$ cat config.mk
export PLATFORM = asap7
export DESIGN_NAME = spm_dma
export DESIGN_NICKNAME = d
export VERILOG_FILES = /design/src/rtl/spm_dma.sv
export SDC_FILE = /design/constraint.sdc
export NUM_CORES = 1
export LEC_CHECK = 0
export BUFFER_PORTS_ARGS = -buffer_cell BUFx2_ASAP7_75t_R
export CAP_MARGIN = 10
export CORE_ASPECT_RATIO = 1.5
export CORE_MARGIN = 2.5
export CORE_UTILIZATION = 57
export CORNER = TC
export DETAILED_ROUTE_END_ITERATION = 8
export GPL_ROUTABILITY_DRIVEN = 0
export GPL_TIMING_DRIVEN = 0
export MAX_ROUTING_LAYER = M5
export PLACE_DENSITY = 0.88
export SKIP_LAST_GASP = 1
export SYNTH_ARGS = -nofsm -noshare
export SYNTH_HDL_FRONTEND = slang
export SYNTH_SLANG_ARGS = --single-unit
$ cat constraint.sdc
# times in ps, capacitances in fF
create_clock -name clk -period 1640 [get_ports clk]
set_input_delay 328 -clock clk [delete_from_list [all_inputs] [get_ports clk]]
set_output_delay 328 -clock clk [all_outputs]
set_load 3 [all_outputs]
$ cat src/rtl/spm_dma.sv
// spm_dma -- port-B DMA master for the scratch-pad memory.
//
// Copies (read word, write word) or fills blocks of SPM words through port B
// of the dual-port RAM. A one-cycle start in IDLE latches the command, a
// one-cycle done pulse reports completion, and abort drops back to IDLE
// without a done pulse.
//
// Build option: define SPM_DMA_FILL_EN to enable fill mode. Without it the
// FILL state does not exist, mode and fill_data are ignored, and every
// command is a copy.
//
// Ports:
//   clk        rising-edge clock
//   reset      synchronous active-low reset
//   start      command strobe (accepted only in IDLE)
//   mode       0 = copy, 1 = fill
//   src, dst   source / destination word addresses
//   len        word count, ADDR_W+1 bits, clamped to 2^ADDR_W
//   fill_data  fill pattern
//   abort      cancel the running transfer
//   busy       transfer in progress
//   done       one-cycle completion pulse
//   addrb      RAM port-B address
//   dinb       RAM port-B write data
//   web        RAM port-B write enable
//   doutb      RAM port-B read data (one cycle after address)
//
// state | meaning
// ------+----------------------------------------------
// IDLE  | waiting for start
// RD    | present read address src+i
// WR    | write doutb to dst+i, advance i
// FILL  | write fill pattern to dst+i, advance i
// DONE  | one-cycle completion pulse
module spm_dma #(
  parameter int ADDR_W = 12,
  parameter int DATA_W = 32
) (
  input  logic              clk,
  input  logic              reset,
  input  logic              start,
  input  logic              mode,
  input  logic [ADDR_W-1:0] src,
  input  logic [ADDR_W-1:0] dst,
  input  logic [ADDR_W:0]   len,
  input  logic [DATA_W-1:0] fill_data,
  input  logic              abort,
  output logic              busy,
  output logic              done,
  output logic [ADDR_W-1:0] addrb,
  output logic [DATA_W-1:0] dinb,
  output logic              web,
  input  logic [DATA_W-1:0] doutb
);

  typedef enum logic [2:0] {
    IDLE,
    RD,
    WR,
`ifdef SPM_DMA_FILL_EN
    FILL,
`endif
    DONE
  } state_t;

  state_t            state, state_nxt;
  logic [ADDR_W-1:0] src_q, dst_q, addr_hold;
  logic [ADDR_W:0]   len_q, idx, idx_inc, eff_len;
  logic              last;

  // len[ADDR_W] set means "whole memory" regardless of the low bits.
  assign eff_len = len[ADDR_W] ? {1'b1, {ADDR_W{1'b0}}} : len;
  assign idx_inc = idx + 1'b1;
  assign last    = (idx_inc == len_q);

`ifdef SPM_DMA_FILL_EN
  logic [DATA_W-1:0] fill_q;

  always_ff @(posedge clk) begin
    if (!reset)
      fill_q <= '0;
    else if (state == IDLE && start)
      fill_q <= fill_data;
  end
`else
  logic unused_cfg;
  assign unused_cfg = ^{mode, fill_data};
`endif

  always_ff @(posedge clk) begin
    if (!reset) begin
      state     <= IDLE;
      src_q     <= '0;
      dst_q     <= '0;
      len_q     <= '0;
      idx       <= '0;
      addr_hold <= '0;
    end else begin
      state     <= state_nxt;
      addr_hold <= addrb;
      if (state == IDLE && start) begin
        src_q <= src;
        dst_q <= dst;
        len_q <= eff_len;
        idx   <= '0;
      end else if (web) begin
        idx <= idx_inc;
      end
    end
  end

  always_comb begin
    state_nxt = state;
    busy      = 1'b1;
    done      = 1'b0;
    web       = 1'b0;
    dinb      = '0;
    addrb     = addr_hold;
    unique case (state)
      IDLE: begin
        busy = 1'b0;
        if (start) begin
          if (eff_len == '0)
            state_nxt = DONE;
`ifdef SPM_DMA_FILL_EN
          else if (mode)
            state_nxt = FILL;
`endif
          else
            state_nxt = RD;
        end
      end
      RD: begin
        addrb     = src_q + idx[ADDR_W-1:0];
        state_nxt = abort ? IDLE : WR;
      end
      WR: begin
        addrb     = dst_q + idx[ADDR_W-1:0];
        dinb      = doutb;
        web       = 1'b1;
        state_nxt = abort ? IDLE : (last ? DONE : RD);
      end
`ifdef SPM_DMA_FILL_EN
      FILL: begin
        addrb     = dst_q + idx[ADDR_W-1:0];
        dinb      = fill_q;
        web       = 1'b1;
        state_nxt = abort ? IDLE : (last ? DONE : FILL);
      end
`endif
      DONE: begin
        busy      = 1'b0;
        done      = 1'b1;
        state_nxt = IDLE;
      end
      default: begin
        state_nxt = IDLE;
      end
    endcase
  end

endmodule

# Word level (Yosys, flattened, before mapping)
# Cells that the tools add are included.
[totals] word_cells=32 out_inout_bits=47 register_bits=65
[classes] n_addsub=3 eq_ne=5 reduce_logical=5 n_mux=12 bitwise=1
[op_table] cell="32-bit two-way mux" n=1
[op_table] cell="12-bit adder" n=2
[op_table] cell="12-bit case mux with 2 select lines" n=1
[op_table] cell="13-bit by 1-bit adder with 13-bit output (second input constant)" n=1
[op_table] cell="13-bit equality test" n=1
[op_table] cell="13-bit zero test" n=1
[op_table] cell="13-bit two-way mux" n=1
[op_table] cell="3-bit case mux with 3 select lines" n=1
[op_table] cell="2-bit two-way mux" n=4
[op_table] cell="3-bit by 2-bit equality test with 1-bit output (second input constant)" n=2
[op_table] cell="2-bit OR reduction" n=2
[op_table] cell="3-bit by 1-bit equality test with 1-bit output (second input constant)" n=1
[op_table] cell="3-bit zero test" n=1
[op_table] cell="1-bit two-way mux" n=3
[op_table] cell="3-bit two-way mux" n=1
[op_table] cell="2-bit != test (second input constant)" n=1
[op_table] cell="1-bit logical AND" n=1
[op_table] cell="1-bit NOT" n=1

# Logic depth before layout (Yosys ltp)
[logic_depth] word_depth=5 mapped_depth=14

# Least setup slack after synthesis
# Ideal clock, no wire load.
[synth_timing] path_type="register to output" from="register state[1]" to="output addrb[9]" setup_slack_ps=760.3 arrival_time_ps=551.7 path_stages_with_launch=15 t_required_ps=1312.0 cell_sequence="DFFHQNx1 -> INVx1 -> NAND2x1 -> BUFx2 -> BUFx2 -> AO21x1 -> FAx1 -> FAx1 -> OR2x4 -> OA31x2 -> OA21x2 -> OA221x2 -> OA33x2 -> OA21x2 -> OA31x2"
[synth_between] elab_chain_len=2 word_cells_on_any_way=3 cone_classes="eq/ne: 2; mux: 1"
[synth_rtl] item="start: declaration" line_no="66" rtl="state_t state, state_nxt;"
[synth_rtl] item="start signal: assignment" line_no="99" rtl="state <= state_nxt;"
[synth_rtl] item="3-bit by 2-bit equality test with 1-bit output or 3-bit by 1-bit equality test with 1-bit output (tied branches)" line_no="119" rtl="unique case (state)"
[synth_rtl] item="12-bit case mux with 2 select lines (*)" line_no="119"
[synth_rtl] item="end: declaration" line_no="50" rtl="output logic [ADDR_W-1:0] addrb,"
# Mark *: on every way between the ends. The rest lies on a longest branch, timed or not.

# Worst setup path after layout
# Ends and elaborated chain as after synthesis.

==> metrics.csv <==
stage,metric,value,unit
clocking,cts_tree,done,
global_routing,grt_max_degree,12,
synthesis,netlist_instances,478,
power,p_seq_share,42.1,%
clocking,clockBufferDepth,2,
floorplan,coreArea,105,um^2
finish,area_growth,22.2,%
drt,wl,1650,um
sta,fmax,0.979,GHz
clocking,path_clk_slew,22,ps
sta,finalCritPeriodShare,62.3,%
floorplan,dieArea,240,um^2
critical_path,path_class,register to primary output,
synthesis,synth_cell_types,36,
power,ir_worst_vdd,0.477,mV
drt,drtAntennaViolNets,0,
sta,finalSetupViolCount,0,
sta,rsz0062_at_grt,no,
floorplan,initial_core_util,59.0,%
drt,firstDrtPassIters,4,
power,p_comb_share,21.0,%
run_status,outcome,completed,
clocking,cts-buffers-inserted,9,
drt,drc,0,
synthesis,synth_seq_cells,64,
clocking,clock_sinks,64,
drt,wire_per_inst,2.35,um
power,p_switching,32.1,uW
global_routing,grt.overflow.total,0,
critical_path,cp.arrival,693,ps
power,p_per_area,1610,mW/mm^2
global_routing,grt_usage,10.7,%
sta,drv_slew,0,
clocking,clock_latency,64,ps
finish,final_cell_mix,"156 x BUFx2, 64 x DFFHQNx1, 58 x AND3x1",
finish,nets,716,
sta,worst_slew_pin_slew,109,ps
sta,tns,0,ps
place,numPortBuffers,119,
floorplan,row_count,46,
clocking,cts-resized-gates,0,
power,p_sw_share,26.5,%
finish,final_common_cell,BUFx2,
worst_hold_path,holdCritPathClass,register to register,
clocking,root_buffer,BUFx4,
critical_path,cp-start-kind,register,
sta,whs,68.2,ps
power,p_leak,0.0718,uW
sta,finalCriticalPeriod,1021,ps
synthesis,avgSynthCellArea,0.129,um^2
clocking,cts_setup_buffers,0,
clocking,ctsHoldBuffers,0,
synthesis,synth_nets,586,
finish,drive_gt1_share,53.2,%
sta,hold_viol,0,
flow_run,drv_cap,0,
global_routing,grt_pass1_vias,4923,
finish,antenna_cells,0,
synthesis,yosysSeqAreaShare,30.2,%
synthesis,yosysWarnings,1,
drt,via_per_inst,7.17,
place,hpwl,1370,um
power,clkPwrFrac,36.9,%
floorplan,die_y,17.7,um
power,power.internal,89.3,uW
drt,drt_iter0_markers,145,
global_routing,grt_pass1_wl,2540,um
synthesis,syn_area,61.7,um^2
floorplan,io_pins,153,
clocking,h-tree-depth,3,
critical_path,worstPathRequired,1312,ps
sta,skew,3.72,ps
critical_path,cp_max_fo,10,
sta,relSlewSlack,66.0,%
critical_path,worst_setup_path_end_kind,primary output,
drt,vias,5056,
finish,final-instance-count-excl-fill,705,
floorplan,die_x,13.5,um
place,dpl.cell_count,689,
[critical path, stage by stage (launching register included)]
cell      delay [ps]
DFFHQNx1          69
INVx1             49
NAND2x1           22
BUFx2             37
BUFx2             44
AO21x1            35
FAx1              38
FAx1              58
OR2x4             52
OA31x2            27
OA21x2            31
OA221x2           42
OA33x2            42
OA21x2            29
OA31x2            24
BUFx2             24
[power groups by stage]
| stage | combinational, uW | sequential (uW) | clock [uW] |
|---|---|---|---|
| 6_report | 25.6 | 51.1 | 44.8 |
| 5_1_grt | 26.7 | 51.3 | 46.3 |
| 4_1_cts | 25.6 | 51.2 | 44.6 |
| 3_5_place_dp | 25.4 | 53.0 | 0 |
| 3_3_place_gp | 25.0 | 53.0 | 0 |
| 2_1_floorplan | 18.9 | 52.7 | 0 |
[layer usage]
metal  GRT usage (%)  routed length, um
M5              4.77                152
M6                 -                  0
M2              13.7                468
M7                 -                  0
M3              18.2                869
M4              3.33                163
[cell families (layout without fill, tap and decap cells)]
logic type | after synthesis | in the layout | synth area share, %
simple gates | 191 | 191 | 28.1
compound gates | 112 | 112 | 23.4
buf+inv | 68 | 203 | 7.16
flops | 64 | 64 | 30.2
xor+xnor | 38 | 38 | 9.87
fa+ha+maj | 5 | 5 | 1.30
[synthesized netlist by cell type]
| cell type | instances | area (um^2) |
|---|---|---|
| AND5x1 | 1 | 0.117 |
| OAI21x1 | 7 | 0.816 |
| OA33x2 | 2 | 0.292 |
| NOR2x1 | 11 | 0.962 |
| OA21x2 | 20 | 2.04 |
| FAx1 | 2 | 0.408 |
| OA31x2 | 10 | 2.19 |
| AOI211x1 | 4 | 0.700 |
| OR3x1 | 21 | 1.84 |
| BUFx2 | 36 | 2.62 |
| OR2x2 | 12 | 1.05 |
| BUFx3 | 2 | 0.175 |
| AO211x2 | 1 | 0.233 |
| AOI21x1 | 4 | 0.467 |
| OR2x4 | 1 | 0.117 |
| OA221x2 | 2 | 0.467 |
| MAJx2 | 3 | 0.394 |
| AND4x1 | 8 | 0.816 |
| NAND2x1 | 40 | 3.50 |
| NOR3x1 | 2 | 0.321 |
| AO21x1 | 13 | 1.14 |
| INVx1 | 27 | 1.18 |
| OA22x2 | 1 | 0.146 |
| DFFHQNx1 | 64 | 18.7 |
| AND2x2 | 22 | 1.92 |
| AO32x1 | 13 | 1.52 |
| AO31x2 | 3 | 0.700 |
| OR3x2 | 1 | 0.102 |
| OR4x2 | 2 | 0.233 |
| OR5x1 | 3 | 0.350 |
| XNOR2x2 | 22 | 3.53 |
| OA211x2 | 32 | 3.73 |
| XOR2x2 | 16 | 2.57 |
| OR4x1 | 9 | 0.919 |
| AND3x1 | 58 | 5.07 |
| BUFx6f | 3 | 0.437 |
[metrics by stage]
| stage | power, uW | area, um^2 | util, % | worst slack (ps) |
|---|---|---|---|---|
| 6_report | 121 | 75.4 | 72.1 | 619 |
| 5_1_grt | 124 | 75.4 | 72.1 | 593 |
| 3_5_place_dp | 78.4 | 73.1 | 69.9 | 694 |
| 3_3_place_gp | 78.0 | 73.1 | 69.9 | 700 |
| 4_1_cts | 121 | 75.4 | 72.1 | 622 |
| 2_1_floorplan | 71.6 | 61.7 | - | 760 |
[cell type report]
class,instances,area [um^2]
inverters,27,1.18
flip-flops and latches,64,18.7
clock inverters,1,0.102
multi-input cells,346,38.7
clock buffers,15,2.25
repair buffers,119,8.68
well taps,92,2.68
fillers,552,29.2
plain buffers,41,3.24
[registers in the layout (all words and copies together), names as in the netlist]
name and cells:
addr_hold 12, dst_q 12, idx 13, len_q 13, src_q 12, state 2
[worst paths after layout]
check | from | end | slack [ps] | cells after the start
worst max register to register | state[1]$_SDFFE_PN0P_ | addr_hold[9]$_SDFF_PN0_ | 1025 | 14
worst min-delay path | addr_hold[0]$_SDFF_PN0_ | addr_hold[0]$_SDFF_PN0_ | 68 | 2
worst min register to register | addr_hold[0]$_SDFF_PN0_ | addr_hold[0]$_SDFF_PN0_ | 68 | 2
worst max-delay path | state[1]$_SDFFE_PN0P_ | addrb[9] | 619 | 15
(Power assumes the default switching activity.)
